[src/rtl/best_gain_finder.sv]
// Scans a snapshot of enabled clauses in index order, fetches each clause's signed
// gain over a request/valid handshake, and reports the maximum gain and its index.
module best_gain_finder #(
  parameter int MAXIMUM_BIT_WIDTH_OF_CLAUSES_INDEX = 2,
  parameter int GAIN_WIDTH                         = 8
) (
  input  logic                                          in_clk,
  input  logic                                          in_reset,
  input  logic                                          in_enable,
  input  logic [(1<<MAXIMUM_BIT_WIDTH_OF_CLAUSES_INDEX)-1:0] in_clauses_enable,
  input  logic [GAIN_WIDTH-1:0]                         in_gain,
  input  logic                                          in_gain_valid,
  output logic                                          out_gain_request,
  output logic [MAXIMUM_BIT_WIDTH_OF_CLAUSES_INDEX-1:0] out_clause_index,
  output logic [MAXIMUM_BIT_WIDTH_OF_CLAUSES_INDEX-1:0] out_best_index,
  output logic [GAIN_WIDTH-1:0]                         out_best_gain,
  output logic                                          out_best_valid,
  output logic                                          out_done
);

  localparam int IW = MAXIMUM_BIT_WIDTH_OF_CLAUSES_INDEX;
  localparam int N  = 1 << IW;
  localparam logic [IW-1:0] LAST_IDX = {IW{1'b1}};

  typedef enum logic [1:0] {
    IDLE      = 2'd0,
    CHECK     = 2'd1,
    WAIT_GAIN = 2'd2,
    DONE      = 2'd3
  } state_t;

  state_t                 state_q;
  logic [N-1:0]           mask_q;
  logic [IW-1:0]          idx_q;
  logic [IW-1:0]          best_idx_q;
  logic [GAIN_WIDTH-1:0]  best_gain_q;
  logic                   best_valid_q;

  // Strict greater-than keeps the earlier (lower) index on ties.
  logic gain_better;
  assign gain_better = !best_valid_q || ($signed(in_gain) > $signed(best_gain_q));

  // NOTE: all state lives in one clocked block using non-blocking assignments, so
  // every register samples the pre-edge values regardless of statement order.
  always_ff @(posedge in_clk) begin
    if (in_reset) begin
      state_q      <= IDLE;
      mask_q       <= '0;
      idx_q        <= '0;
      best_idx_q   <= '0;
      best_gain_q  <= '0;
      best_valid_q <= 1'b0;
    end else begin
      case (state_q)
        IDLE: begin
          if (in_enable) begin
            mask_q       <= in_clauses_enable;
            idx_q        <= '0;
            best_idx_q   <= '0;
            best_gain_q  <= '0;
            best_valid_q <= 1'b0;
            state_q      <= CHECK;
          end
        end
        CHECK: begin
          if (!in_enable) begin
            state_q <= IDLE;
          end else if (mask_q[idx_q]) begin
            state_q <= WAIT_GAIN;
          end else if (idx_q == LAST_IDX) begin
            state_q <= DONE;
          end else begin
            idx_q <= idx_q + 1'b1;
          end
        end
        WAIT_GAIN: begin
          // An abort takes priority over a valid gain arriving in the same cycle.
          if (!in_enable) begin
            state_q <= IDLE;
          end else if (in_gain_valid) begin
            if (gain_better) begin
              best_idx_q  <= idx_q;
              best_gain_q <= in_gain;
            end
            best_valid_q <= 1'b1;
            if (idx_q == LAST_IDX) begin
              state_q <= DONE;
            end else begin
              idx_q   <= idx_q + 1'b1;
              state_q <= CHECK;
            end
          end
        end
        DONE: begin
          if (!in_enable) state_q <= IDLE;
        end
        default: state_q <= IDLE;
      endcase
    end
  end

  // Outputs decode registered state only; no input reaches an output combinationally.
  assign out_gain_request = (state_q == WAIT_GAIN);
  assign out_done         = (state_q == DONE);
  assign out_clause_index = idx_q;
  assign out_best_index   = best_idx_q;
  assign out_best_gain    = best_gain_q;
  assign out_best_valid   = best_valid_q;

endmodule

[config.mk]
export PLATFORM = ihp-sg13g2
export DESIGN_NAME = best_gain_finder
export DESIGN_NICKNAME = d
export VERILOG_FILES = /design/src/rtl/best_gain_finder.sv
export SDC_FILE = /design/constraint.sdc
export NUM_CORES = 1
export LEC_CHECK = 0
export ABC_CLOCK_PERIOD_IN_PS = 1600
export BUFFER_PORTS_ARGS = -buffer_cell sg13g2_buf_2
export CAP_MARGIN = 20
export CORE_AREA = 20 20 83 86
export DETAILED_ROUTE_END_ITERATION = 16
export DIE_AREA = 0 0 103 106
export HOLD_SLACK_MARGIN = 0.02
export PLACE_DENSITY = 0.77
export SLEW_MARGIN = 20
export SYNTH_ARGS = -nofsm -noshare
export SYNTH_HDL_FRONTEND = slang
export SYNTH_SLANG_ARGS = --single-unit
[constraint.sdc]
create_clock -name in_clk -period 1.6 [get_ports in_clk]
set_clock_uncertainty 0.2 [all_clocks]
set_input_delay 0.24 -clock in_clk [delete_from_list [all_inputs] [get_ports in_clk]]
set_output_delay 0.24 -clock in_clk [all_outputs]
set_load 0.02 [all_outputs]
======== Yosys cells after proc, flatten, opt, wreduce, memory -nomap -nowiden ========
Cells that the tools add are included.
storage, ports and cells
  input port bits ......................... 16
  flip-flop bits (word level) ............. 19
  output and inout bits ................... 15
  logic and storage cells ................. 63
cells by class
  equality and inequality tests ........... 13
  mux-type cells .......................... 31
  reductions and logical operators ........ 10
  $lt $le $gt $ge ......................... 2
  add/subtract/negate cells ............... 1
operator list
  cell                                                        count
  two-way mux 2 bit                                           17
  two-way mux 8 bit                                           4
  case mux 8 bit (2 select lines)                             1
  inequality test 2 bit, second input constant                6
  > comparator 8 bit                                          1
  case mux 2 bit (4 select lines)                             1
  AND reduction 4 bit                                         2
  equality test 2 bit, second input constant                  3
  case mux 2 bit (3 select lines)                             1
  AND reduction 6 bit                                         1
  AND reduction 5 bit                                         1
  two-way mux 1 bit                                           4
  inequality test 4 bit, second input constant                1
  case mux 2 bit (2 select lines)                             1
  less-than comparator 2 x 3 -> 1 bit, second input constant  1
  inequality test 3 bit, second input constant                1
  nonzero test 3 bit                                          1
  adder 2 x 1 -> 2 bit, second input constant                 1
  binary-select mux 1 bit (select 2 bit)                      1
  equality test 2 x 1 -> 1 bit, second input constant         1
  zero test 2 bit                                             1
  inequality test 2 x 1 -> 1 bit, second input constant       1
  case mux 1 bit (2 select lines)                             1
  AND reduction 2 bit                                         1
  other kinds (3)                                             3

======== Longest topological paths before layout ========
Gate-level depths: netlist (run 1).
  word-level depth ........................ 6
  depth in mapped cells ................... 7
  mapped depth without buffers ............ 6

======== Worst setup path before layout (run 1) ========
Ideal clock, no wire load.
  kind .................................... register to register
  start ................................... reg best_gain_q[3], in the netlist out_best_gain[3]
  end ..................................... reg best_idx_q[0], in the netlist out_best_index[0]
  setup slack ............................. 0.239 ns
  data required time ...................... 1.274 ns
  setup time .............................. 0.126 ns
  buffers on the path ..................... 1
  stages on the path, launching flop included .. 8
  data arrival time ....................... 1.035 ns
  period minus slack after synthesis ...... 1.361 ns
  cell sequence ........................... dfrbpq_1 or2_1 a221oi_1 o21ai_1 a221oi_1 buf_2 o21ai_1 a21oi_1
on the way
  longest elaborated chain between the ends .. 4
RTL lines
  what                                      RTL line  source
  start, declared                           36        logic [GAIN_WIDTH-1:0] best_gain_q;
  start signal, assigned                    83        best_gain_q <= in_gain;
  > comparator 8 bit                        41        assign gain_better = !best_valid_q || ($signed(in_gain) > $signed(best_gain_q));
  logical OR 1 bit                          41
  inequality test 2 x 1 -> 1 bit (no line)  --
  AND reduction 5 bit (no line)             --
  end signal, assigned                      82        best_idx_q <= idx_q;
  end, declared                             35        logic [IW-1:0] best_idx_q;
Every way passes these cells.
A chain may end at the register's enable or synchronous reset.

======== Worst setup path after layout (run 1) ========
  start ................................... reg best_gain_q[3], in the netlist out_best_gain[3]
  end ..................................... reg best_gain_q[4], in the netlist out_best_gain[4]
on the way
  longest elaborated chain between the ends .. 4
RTL lines
  what                                      RTL line
  > comparator 8 bit                        41
  logical OR 1 bit                          41
  inequality test 2 x 1 -> 1 bit (no line)  --
  AND reduction 5 bit (no line)             --
Every way passes these cells.

==> run_results.csv, run 1 <==
group,metric,value,unit
status,status,"finished, final reports clean",
clock_network,cts_made_buffers,5,
sta,rsz0062_at_grt,"false",
synth,synth.avg_cell_area,15.37,um^2
die,design.die.area,0.01092,mm^2
worst_setup_path,cpPeakStageDelay,0.21,ns
die,rows,16,
grt,grt_max_degree,9,
sta,worst_pin_slew,0.3114,ns
sta,hold_viol_final,0,
clock_network,cts.sinks,19,
grt,metal2_usage,16.18,%
grt,grt_pass1_wl,6537,um
grt,grt.busiest_layer,"Metal2",
route,wl_per_cell,20.91,um
worst_setup_path,cp_top_family,"compound AO/OA/AOI/OAI gates",
worst_setup_path,r2r_slack,0.15,ns
clock_network,cts_buffer_depth,2,
clock_network,cts_max_level,2,
die,initial_utilization,52.12,%
final_layout,layout.nets,214,
final_layout,nFillCells,207,
sta,setup_viol,0,
job,max-cap-violations,0,
power_and_ir_drop,leakagePower,0.08447,uW
final_layout,stdcell_area,0.002567,mm^2
die,nWellTaps,0,
worst_setup_path,path_cells,"or2_1, a221oi_1, o21ai_1, a221oi_1, o21ai_1, buf_1, buf_1, o21ai_1",
synth,synthFlopType,"dfrbpq_1",
route,ant_nets,0,
final_layout,final_util,68.03,%
final_layout,diodes,0,
sta,clock.fmax,0.6883,GHz
place,port_buffers,30,
power_and_ir_drop,ir_drop,6.837,mV
sta,finalCritPeriodShare,90.81,%
die,core,0.003774,mm^2
final_layout,drive_gt1_share,18.78,%
sta,drv_slew,0,
place,dp_cells,183,
grt,antenna_found_initial,0,
grt,grt_overflow,0,
final_layout,area_growth,30.54,%
worst_setup_path,path_class,"reg -> reg",
clock_network,cts_resized,0,
route,drt-total-wl,4120,um
clock_network,insertion_delay,0.20,ns
place,gp_congestion,0.5105,
sta,finalCriticalPeriod,1.453,ns
synth,synth_seq_cells,19,
worst_setup_path,critPathBufInv,2,
synth,postSynthCellCount,128,
die,ioPinCount,31,
power_and_ir_drop,pwr_density_cell,357.3,mW/mm^2
route,drc,0,
die,die_x,103,um
sta,relSlewSlack,87.58,%
place,place_hpwl,3229,um
worst_setup_path,crit_slowest_cell,"dfrbpq_1",
route,viasPerCell,5.513,
sta,drv_fanout,0,
min_path,hp-class,"in -> reg",
clock_network,cts_tree,"built",
worst_setup_path,critPathMaxFanout,5,
clock_network,cts_root_buf,"buf_2",
worst_setup_path,arrival,1.32,ns
route,vias,1086,
synth,syn-cell-area,0.001967,mm^2
die,die_h,106,um
worst_setup_path,startpoint_type,"flip-flop",
worst_setup_path,cp_common_cell,"o21ai_1",
worst_setup_path,critPathCaptureType,"flip-flop",
place,placed_area,0.002413,mm^2
grt,grt.total_usage,5.645,%
worst_setup_path,cp.required,1.46,ns
final_layout,final_cells,197,
synth,ys_seq_area_share,47.33,%
route,first_pass_iters,4,
grt,use_metal3,7.702,%
clock_network,clk_pin_slew_worst_paths,0.06,ns
synth,ys_warn_count,1,
route,drt_iter0_drc,69,
grt,grt_util_metal4,0,%
sta,setup-tns-final,0,ns
grt,grt_pass1_vias,1071,
synth,yosysUniqueCellTypes,24,
[final cells by class]
cell class	count	area [um^2]	share of cell area, %
Multi-Input combinational cell	92	925.3	36.04
Tie cell	19	137.9	5.371
Timing Repair Buffer	49	457.2	17.81
Inverter	12	65.32	2.544
Sequential cell	19	930.8	36.25
Clock inverter	1	5.443	0.2120
Clock buffer	5	45.36	1.767
[Yosys cell counts (2+ instances only)]
| cell type | instances | area share (%) |
|---|---|---|
| dfrbpq_1 | 19 | 47 |
| o21ai_1 | 19 | 8.8 |
| a21oi_1 | 14 | 6.5 |
| inv_1 | 12 | 3.3 |
| nand3b_1 | 9 | 5.8 |
| nor2b_1 | 9 | 4.2 |
| nand2b_1 | 8 | 3.7 |
| nand2_1 | 7 | 2.6 |
| and2_1 | 6 | 2.8 |
| a221oi_1 | 3 | 2.2 |
| nor2_1 | 3 | 1.1 |
| nor3_1 | 3 | 1.4 |
| xor2_1 | 3 | 2.2 |
| buf_1 | 2 | 0.74 |
| nor4_1 | 2 | 1.1 |
[power breakdown]
group	switching (uW)	internal [uW]	total, uW
registers	6.86	651	658
clock network	103	64.0	167
logic	47.1	45.3	92.4
total	157	760	917
[state kept, by name, summed over array words and instances (netlist names)]
register / flops
out_best_gain: 8
out_clause_index: 2
out_best_valid: 1
state_q: 2
mask_q: 4
out_best_index: 2
[repair_timing]
| item | 4_1_cts | 5_1_grt |
|---|---|---|
| endpoints found under the hold margin | 6 | 0 |
| hold buffers | 5 | 0 |
| setup buffers | 0 | 3 |
| setup endpoints to repair | 0 | 7 |
[through the flow]
stage	worst slack, ns	total power [uW]	hold WS [ns]
CTS	0.09147	919.6	0.03020
detailed placement	-0.004162	750.7	0.09943
finish	0.1471	917.3	0.03632
global placement	0.06532	747.5	0.08899
floorplan	0.2387	716.5	0.08471
global route	0.0004183	952.5	0.02091
[per-layer routing]
metal	part of all wire [%]	wire, um
Metal2	56	2296
Metal3	40	1628
Metal4	4.7	195
Metal5	0	0
[cells in the final DEF, fill, tap and decap left out]
cell type,synthesis,final
buf_2,1,36
o21ai_1,19,19
dfrbpq_1,19,19
tiehi,1,19
a21oi_1,14,14
inv_1,12,13
buf_1,2,13
nor2b_1,9,9
nand3b_1,9,9
nand2b_1,8,8
nand2_1,7,7
and2_1,6,6
dlygate4sd3_1,0,5
nor2_1,3,3
xor2_1,3,3
a221oi_1,3,3
nor3_1,3,3
nor4_1,2,2
mux4_1,1,1
or2_1,1,1
a22oi_1,1,1
or3_2,1,1
a21o_1,1,1
nand3_1,1,1
[worst register-to-register path: stages (launching register included)]
cell and delay [ns]:
dfrbpq_1 0.21, or2_1 0.12, a221oi_1 0.16, o21ai_1 0.08
a221oi_1 0.18, o21ai_1 0.11, buf_1 0.10, buf_1 0.08
o21ai_1 0.08
[worst paths after layout]
kind	startpoint	to	cells past startpoint
max	out_best_gain[3]$_SDFFE_PP0P_	out_best_gain[4]$_SDFFE_PP0P_	8
min	in_gain[2]	out_best_gain[2]$_SDFFE_PP0P_	3
max reg2reg	out_best_gain[3]$_SDFFE_PP0P_	out_best_gain[4]$_SDFFE_PP0P_	8
min reg2reg	mask_q[0]$_SDFFE_PP0P_	mask_q[0]$_SDFFE_PP0P_	2
[kinds of logic (layout without fill, tap and decap cells)]
family                    after synthesis  in the layout  share of synthesized area (%)
muxes                                   1              1                          1.937
other                                   1             19                         0.3690
and+or+nand+nor                        50             50                          24.26
AOI/OAI and AO/OA                      38             38                          18.63
xor gates and xnor gates                3              3                          2.214
DFF                                    19             19                          47.33
buffers and inverters                  16             67                          5.258
Note: power is estimated with default switching activity, not from simulation.
==> run 2, diff against run 1 <==
--- a/config.mk
+++ b/config.mk
@@ -9,10 +9,12 @@
 export BUFFER_PORTS_ARGS = -buffer_cell sg13g2_buf_2
 export CAP_MARGIN = 20
 export CORE_AREA = 20 20 83 86
+export CTS_CLUSTER_SIZE = 7
 export DETAILED_ROUTE_END_ITERATION = 16
 export DIE_AREA = 0 0 103 106
 export HOLD_SLACK_MARGIN = 0.02
 export PLACE_DENSITY = 0.77
+export SETUP_SLACK_MARGIN = 0.3
 export SLEW_MARGIN = 20
 export SYNTH_ARGS = -nofsm -noshare
 export SYNTH_HDL_FRONTEND = slang
==> run 2 against run 1 <==
- the run now ends with hold timing unresolved
- highest routed layer unchanged
- hold slack got worse by 0.056 ns
- sequential power barely moved
- clock power rose by 7%
- critical path depth rose by 1
==> run_results.csv, run 2 (synthesis results as in run 1) <==
group,metric,value,unit
place,gp_congestion,0.5272,
grt,grt_pass1_vias,1049,
grt,grt_pass1_wl,6336,um
sta,setup-tns-final,0,ns
job,max-cap-violations,0,
power_and_ir_drop,leakagePower,0.08629,uW
die,rows,16,
min_path,hp-start,"in_reset",
clock_network,insertion_delay,0.20,ns
grt,grt_max_degree,9,
place,placed_area,0.002424,mm^2
worst_setup_path,reg2regPathDepth,9,
place,place_hpwl,3156,um
final_layout,final_util,71.25,%
min_path,hold_path_end,"out_best_index[0]$_SDFFE_PP0P_",
route,first_pass_iters,4,
final_layout,layout.nets,215,
die,design.die.area,0.01092,mm^2
route,wl_per_cell,20.55,um
final_layout,final_cell_mix,"37 x buf_2, 19 x o21ai_1, 19 x tiehi, 16 x dfrbpq_1, 13 x inv_1",
sta,finalCritPeriodShare,97.52,%
final_layout,drive_gt1_share,24.62,%
final_layout,stdcell_area,0.002689,mm^2
die,core,0.003774,mm^2
worst_setup_path,critPathCaptureType,"flip-flop",
sta,rsz0062_at_grt,"true",
sta,drv_slew,0,
sta,finalCriticalPeriod,1.560,ns
grt,antenna_found_initial,0,
route,drt_iter0_drc,72,
final_layout,largest_register_ffs,8,
final_layout,nFillCells,176,
die,ioPinCount,31,
sta,clock.fmax,0.6409,GHz
clock_network,cts_made_buffers,5,
worst_setup_path,startpoint,"out_best_gain[3]$_SDFFE_PP0P_",
die,die_x,103,um
route,viasPerCell,5.236,
route,drt-total-wl,4090,um
route,drc,0,
status,status,"finished, violations left",
power_and_ir_drop,finalPower,941.0,uW
sta,hold_viol_final,1,
clock_network,cts_max_level,2,
status,violations,"hold timing",
die,nWellTaps,0,
min_path,hold_depth,2,
grt,grt.total_usage,5.414,%
clock_network,cts_tree,"built",
worst_setup_path,path_class,"reg -> reg",
worst_setup_path,worstReg2RegEnd,"out_best_index[0]$_SDFFE_PP0P_",
worst_setup_path,cp.required,1.47,ns
place,port_buffers,30,
die,die_h,106,um
sta,whs,-0.01931,ns
final_layout,area_growth,36.72,%
worst_setup_path,r2r_slack,0.04,ns
worst_setup_path,startpoint_type,"flip-flop",
final_layout,diodes,0,
sta,worst_pin_slew,0.1809,ns
clock_network,clk_pin_slew_worst_paths,0.06,ns
die,initial_utilization,52.12,%
clock_network,cts.sinks,19,
route,ant_nets,0,
grt,grt_overflow,0,
power_and_ir_drop,ir_drop,3.396,mV
clock_network,cts_root_buf,"buf_2",
power_and_ir_drop,pwr_density_cell,349.9,mW/mm^2
route,vias,1042,
sta,setup_viol,0,
final_layout,mostFrequentLayoutCell,"buf_2",
sta,drv_fanout,0,
worst_setup_path,arrival,1.43,ns
min_path,hp-class,"in -> reg",
clock_network,cts_buffer_depth,2,
worst_setup_path,critPathMaxFanout,6,
worst_setup_path,timing.rr.start,"out_best_gain[3]$_SDFFE_PP0P_",
sta,relSlewSlack,92.79,%
-- run 2: repair_timing --
action                                  CTS  global route
setup buffers                             6             0
hold buffers                              1             4
hold endpoints to repair                  2             5
cloned                                    0             0
gates resized for setup                   7             5
pin swaps                                 6             3
endpoints found under the setup margin   11            15
-- run 2: worst max-delay path: stages (launching register included) --
cell,delay [ns]
dfrbpq_2,0.20
or2_1,0.11
a221oi_1,0.18
and2_1,0.14
a221oi_1,0.09
buf_2,0.12
buf_8,0.08
buf_16,0.07
or3_2,0.18
a21oi_2,0.07
-- run 2: layout make-up --
cell class                      instances  area, um^2  area share [%]
Inverter                               12       65.32           2.429
Tie cell                               19       137.9           5.128
Multi-Input combinational cell         92       947.1           35.22
Timing Repair Buffer                   50       544.3           20.24
Sequential cell                        19       936.2           34.82
Clock buffer                            6       52.62           1.957
Clock inverter                          1       5.443          0.2024
-- run 2: how the worst max path moves through the flow --
stage | to | slack, ns | cells past startpoint
global route | out_best_index[0]$_SDFFE_PP0P_ | -0.04 | 9
CTS | out_best_index[0]$_SDFFE_PP0P_ | 0.08 | 9
finish | out_best_index[0]$_SDFFE_PP0P_ | 0.04 | 9
detailed placement | out_best_index[0]$_SDFFE_PP0P_ | -0.16 | 10
global placement | out_best_index[0]$_SDFFE_PP0P_ | 0.06 | 9
floorplan | out_best_gain[4]$_SDFFE_PP0P_ | 0.25 | 7
-- run 2: report_power, final --
group          switching [uW]  total [uW]  internal [uW]
logic                    49.7         105           54.8
registers                6.65         658            651
clock network             108         179           71.1
total                     164         941            777
-- run 2: through the flow --
step	instances	setup slack (ns)	hold slack (ns)
2_1_floorplan	146	0.2513	0.08471
3_3_place_gp	180	0.05553	0.09333
3_5_place_dp	181	-0.1633	0.09777
4_1_cts	195	0.07781	-0.01893
5_1_grt	199	-0.03510	-0.03086
6_report	199	0.03974	-0.01931
-- run 2: layer usage --
layer | wire (um) | vias up | track usage [%]
Metal4 | 186 | 0 | 0.5057
Metal2 | 2308 | 437 | 14.62
Metal5 | 0 | - | 0
Metal1 | - | 580 | -
Metal3 | 1595 | 25 | 7.670
==> run 3, diff against run 2 <==
--- a/config.mk
+++ b/config.mk
@@ -6,12 +6,12 @@
 export NUM_CORES = 1
 export LEC_CHECK = 0
 export ABC_CLOCK_PERIOD_IN_PS = 1600
-export BUFFER_PORTS_ARGS = -buffer_cell sg13g2_buf_2
+export BUFFER_PORTS_ARGS = -buffer_cell sg13g2_buf_4
 export CAP_MARGIN = 20
-export CORE_AREA = 20 20 83 86
+export CORE_AREA = 18 18 81 84
 export CTS_CLUSTER_SIZE = 7
 export DETAILED_ROUTE_END_ITERATION = 16
-export DIE_AREA = 0 0 103 106
+export DIE_AREA = 0 0 99 102
 export HOLD_SLACK_MARGIN = 0.02
 export PLACE_DENSITY = 0.77
 export SETUP_SLACK_MARGIN = 0.3
==> run 3 against run 2 <==
- the flow now finishes without violations
- cell count stayed put
- core utilization is 1.2 points lower
- critical path depth is 1 lower
- sequential cell count stayed put
- critical endpoint unchanged
- sequential power hardly changed
- combinational power hardly changed
- largest power group unchanged
- die area is 7.5% lower
- hold slack better by 0.046 ns
- first-iteration DRC count is 1.4% higher
- sequential share of layout area is 1.3 points lower
- clock power is 3% higher
==> run_results.csv, run 3 (synthesis results as in run 1) <==
group,metric,value,unit
sta,finalCriticalPeriod,1.476,ns
power_and_ir_drop,pwr_density_cell,337.8,mW/mm^2
sta,clock.fmax,0.6774,GHz
power_and_ir_drop,power.switching,162.0,uW
worst_setup_path,crit_slowest_cell,"dfrbpq_2",
worst_setup_path,startpoint_type,"flip-flop",
route,drc,0,
power_and_ir_drop,seqPwrFrac,69.4,%
worst_setup_path,timing.rr.start,"out_best_gain[3]$_SDFFE_PP0P_",
job,max-cap-violations,0,
power_and_ir_drop,swShare,17.08,%
worst_setup_path,crit_cells,8,
final_layout,area_growth,42.80,%
route,wl_per_cell,21.03,um
worst_setup_path,startpoint,"out_best_gain[3]$_SDFFE_PP0P_",
clock_network,clk_pin_slew_worst_paths,0.07,ns
die,die_x,99,um
die,core,0.004010,mm^2
power_and_ir_drop,finalPower,948.7,uW
sta,worst_pin_slew,0.2146,ns
clock_network,cts_max_level,2,
worst_setup_path,cp_top_family,"simple AND/OR/NAND/NOR gates",
sta,drv_fanout,0,
worst_setup_path,cp_common_cell,"a221oi_1",
worst_setup_path,critPathCapture,"out_best_index[0]$_SDFFE_PP0P_",
route,ant_nets,0,
grt,antenna_found_initial,0,
final_layout,diodes,0,
worst_setup_path,critPathCaptureType,"flip-flop",
route,vias,1089,
route,drt_iter0_drc,73,
clock_network,cts_buffer_depth,2,
place,port_buffers,30,
sta,setup_viol,0,
place,gp_congestion,0.4777,
final_layout,mostFrequentLayoutCell,"buf_4",
final_layout,layout.nets,214,
status,status,"finished, final reports clean",
die,initial_utilization,49.05,%
grt,grt_pass1_vias,1086,
sta,relSlewSlack,91.44,%
route,viasPerCell,5.472,
worst_setup_path,worstReg2RegEnd,"out_best_index[0]$_SDFFE_PP0P_",
power_and_ir_drop,leakagePower,0.09549,uW
clock_network,insertion_delay,0.20,ns
die,design.die.area,0.01010,mm^2
final_layout,final_cell_mix,"31 x buf_4, 19 x o21ai_1, 19 x tiehi, 13 x inv_1, 13 x dfrbpq_1",
route,first_pass_iters,4,
power_and_ir_drop,p_int,786.6,uW
sta,rsz0062_at_grt,"true",
worst_setup_path,path_cells,"or2_1, a221oi_1, and2_1, a221oi_1, buf_2, buf_8, or3_2, a21oi_2",
worst_setup_path,critPathMaxFanout,8,
worst_setup_path,cp.required,1.48,ns
worst_setup_path,cpPeakStageDelay,0.20,ns
grt,grt_max_degree,9,
sta,finalCritPeriodShare,92.26,%
clock_network,cts_root_buf,"buf_2",
power_and_ir_drop,clockPowerShare,19.4,%
place,place_hpwl,3267,um
place,placed_area,0.002582,mm^2
worst_setup_path,r2r_slack,0.12,ns
worst_setup_path,arrival,1.36,ns
die,die_h,102,um
clock_network,cts_made_buffers,5,
die,rows,17,
worst_setup_path,path_class,"reg -> reg",
grt,grt_overflow,0,
die,nWellTaps,0,
clock_network,cts.sinks,19,
final_layout,stdcell_area,0.002809,mm^2
grt,grt.total_usage,6.091,%
sta,drv_slew,0,
worst_setup_path,critPathBufInv,2,
min_path,hp-class,"in -> reg",
route,drt-total-wl,4185,um
final_layout,drive_gt1_share,25.63,%
worst_setup_path,reg2regPathDepth,8,
sta,hold_viol_final,0,
power_and_ir_drop,pwr-share-comb,11.2,%
grt,grt_pass1_wl,6804,um
clock_network,cts_tree,"built",
die,ioPinCount,31,
power_and_ir_drop,ir_drop,2.299,mV
final_layout,largest_register_ffs,8,
## run 3: timing repair
action | in CTS | in global routing
resized for setup | 5 | 5
endpoints found under the hold margin | 4 | 2
endpoints found under the setup margin | 11 | 15
hold buffers | 3 | 2
pin swaps | 6 | 5
setup buffers | 5 | 1
## run 3: through the flow
stage | utilization [%] | hold WS (ns) | setup slack [ns] | cells | setup TNS (ns)
floorplan | - | 0.08471 | 0.2513 | 146 | 0
global placement | 64.39 | 0.09447 | 0.06966 | 180 | 0
detailed placement | 64.39 | 0.09798 | -0.01258 | 180 | -0.01258
CTS | 68.46 | -0.03451 | 0.1480 | 196 | 0
global route | 70.05 | 0.02098 | 0.005920 | 199 | 0
finish | 70.05 | 0.02708 | 0.1238 | 199 | 0
## run 3: tightest hold or removal path, stage by stage
cell	delay [ns]
buf_4	0.06
inv_1	0.04
o21ai_1	0.06
## run 3: final cells by class
cell class                      instances  area, um^2
Fill cell                             193        1201
Multi-Input combinational cell         92       950.7
Sequential cell                        19       941.7
Timing Repair Buffer                   49       647.7
Tie cell                               19       137.9
Inverter                               12       65.32
Clock buffer                            7       59.88
Clock inverter                          1       5.443
## run 3: how the worst min path moves through the flow
stage / startpoint / endpoint / slack, ns / depth (start not counted)
final: in_gain[2] / out_best_gain[2]$_SDFFE_PP0P_ / 0.03 / 3
after global routing: in_gain[2] / out_best_gain[2]$_SDFFE_PP0P_ / 0.02 / 3
after CTS: in_reset / out_best_index[0]$_SDFFE_PP0P_ / -0.03 / 2
after detailed placement: out_best_index[1]$_SDFFE_PP0P_ / out_best_index[1]$_SDFFE_PP0P_ / 0.1 / 2
after global placement: mask_q[0]$_SDFFE_PP0P_ / mask_q[0]$_SDFFE_PP0P_ / 0.09 / 2
after floorplan: mask_q[2]$_SDFFE_PP0P_ / mask_q[2]$_SDFFE_PP0P_ / 0.08 / 2
## run 3: power groups by stage
stage / logic [uW] / clock network (uW) / registers (uW)
2_1_floorplan: 47.5 / 0 / 669
3_3_place_gp: 89.5 / 0 / 669
5_1_grt: 116 / 211 / 658
6_report: 106 / 184 / 659
3_5_place_dp: 92.5 / 0 / 670
4_1_cts: 99.0 / 191 / 658
## run 3: routing by layer
layer	up-vias	global-route usage, %	wire length, um	share of wire (%)
Metal3	33	8.658	1662	40
Metal1	576	-	-	-
Metal2	478	16.50	2350	56
Metal4	2	0	162	3.9
Metal5	-	0	11	0.26
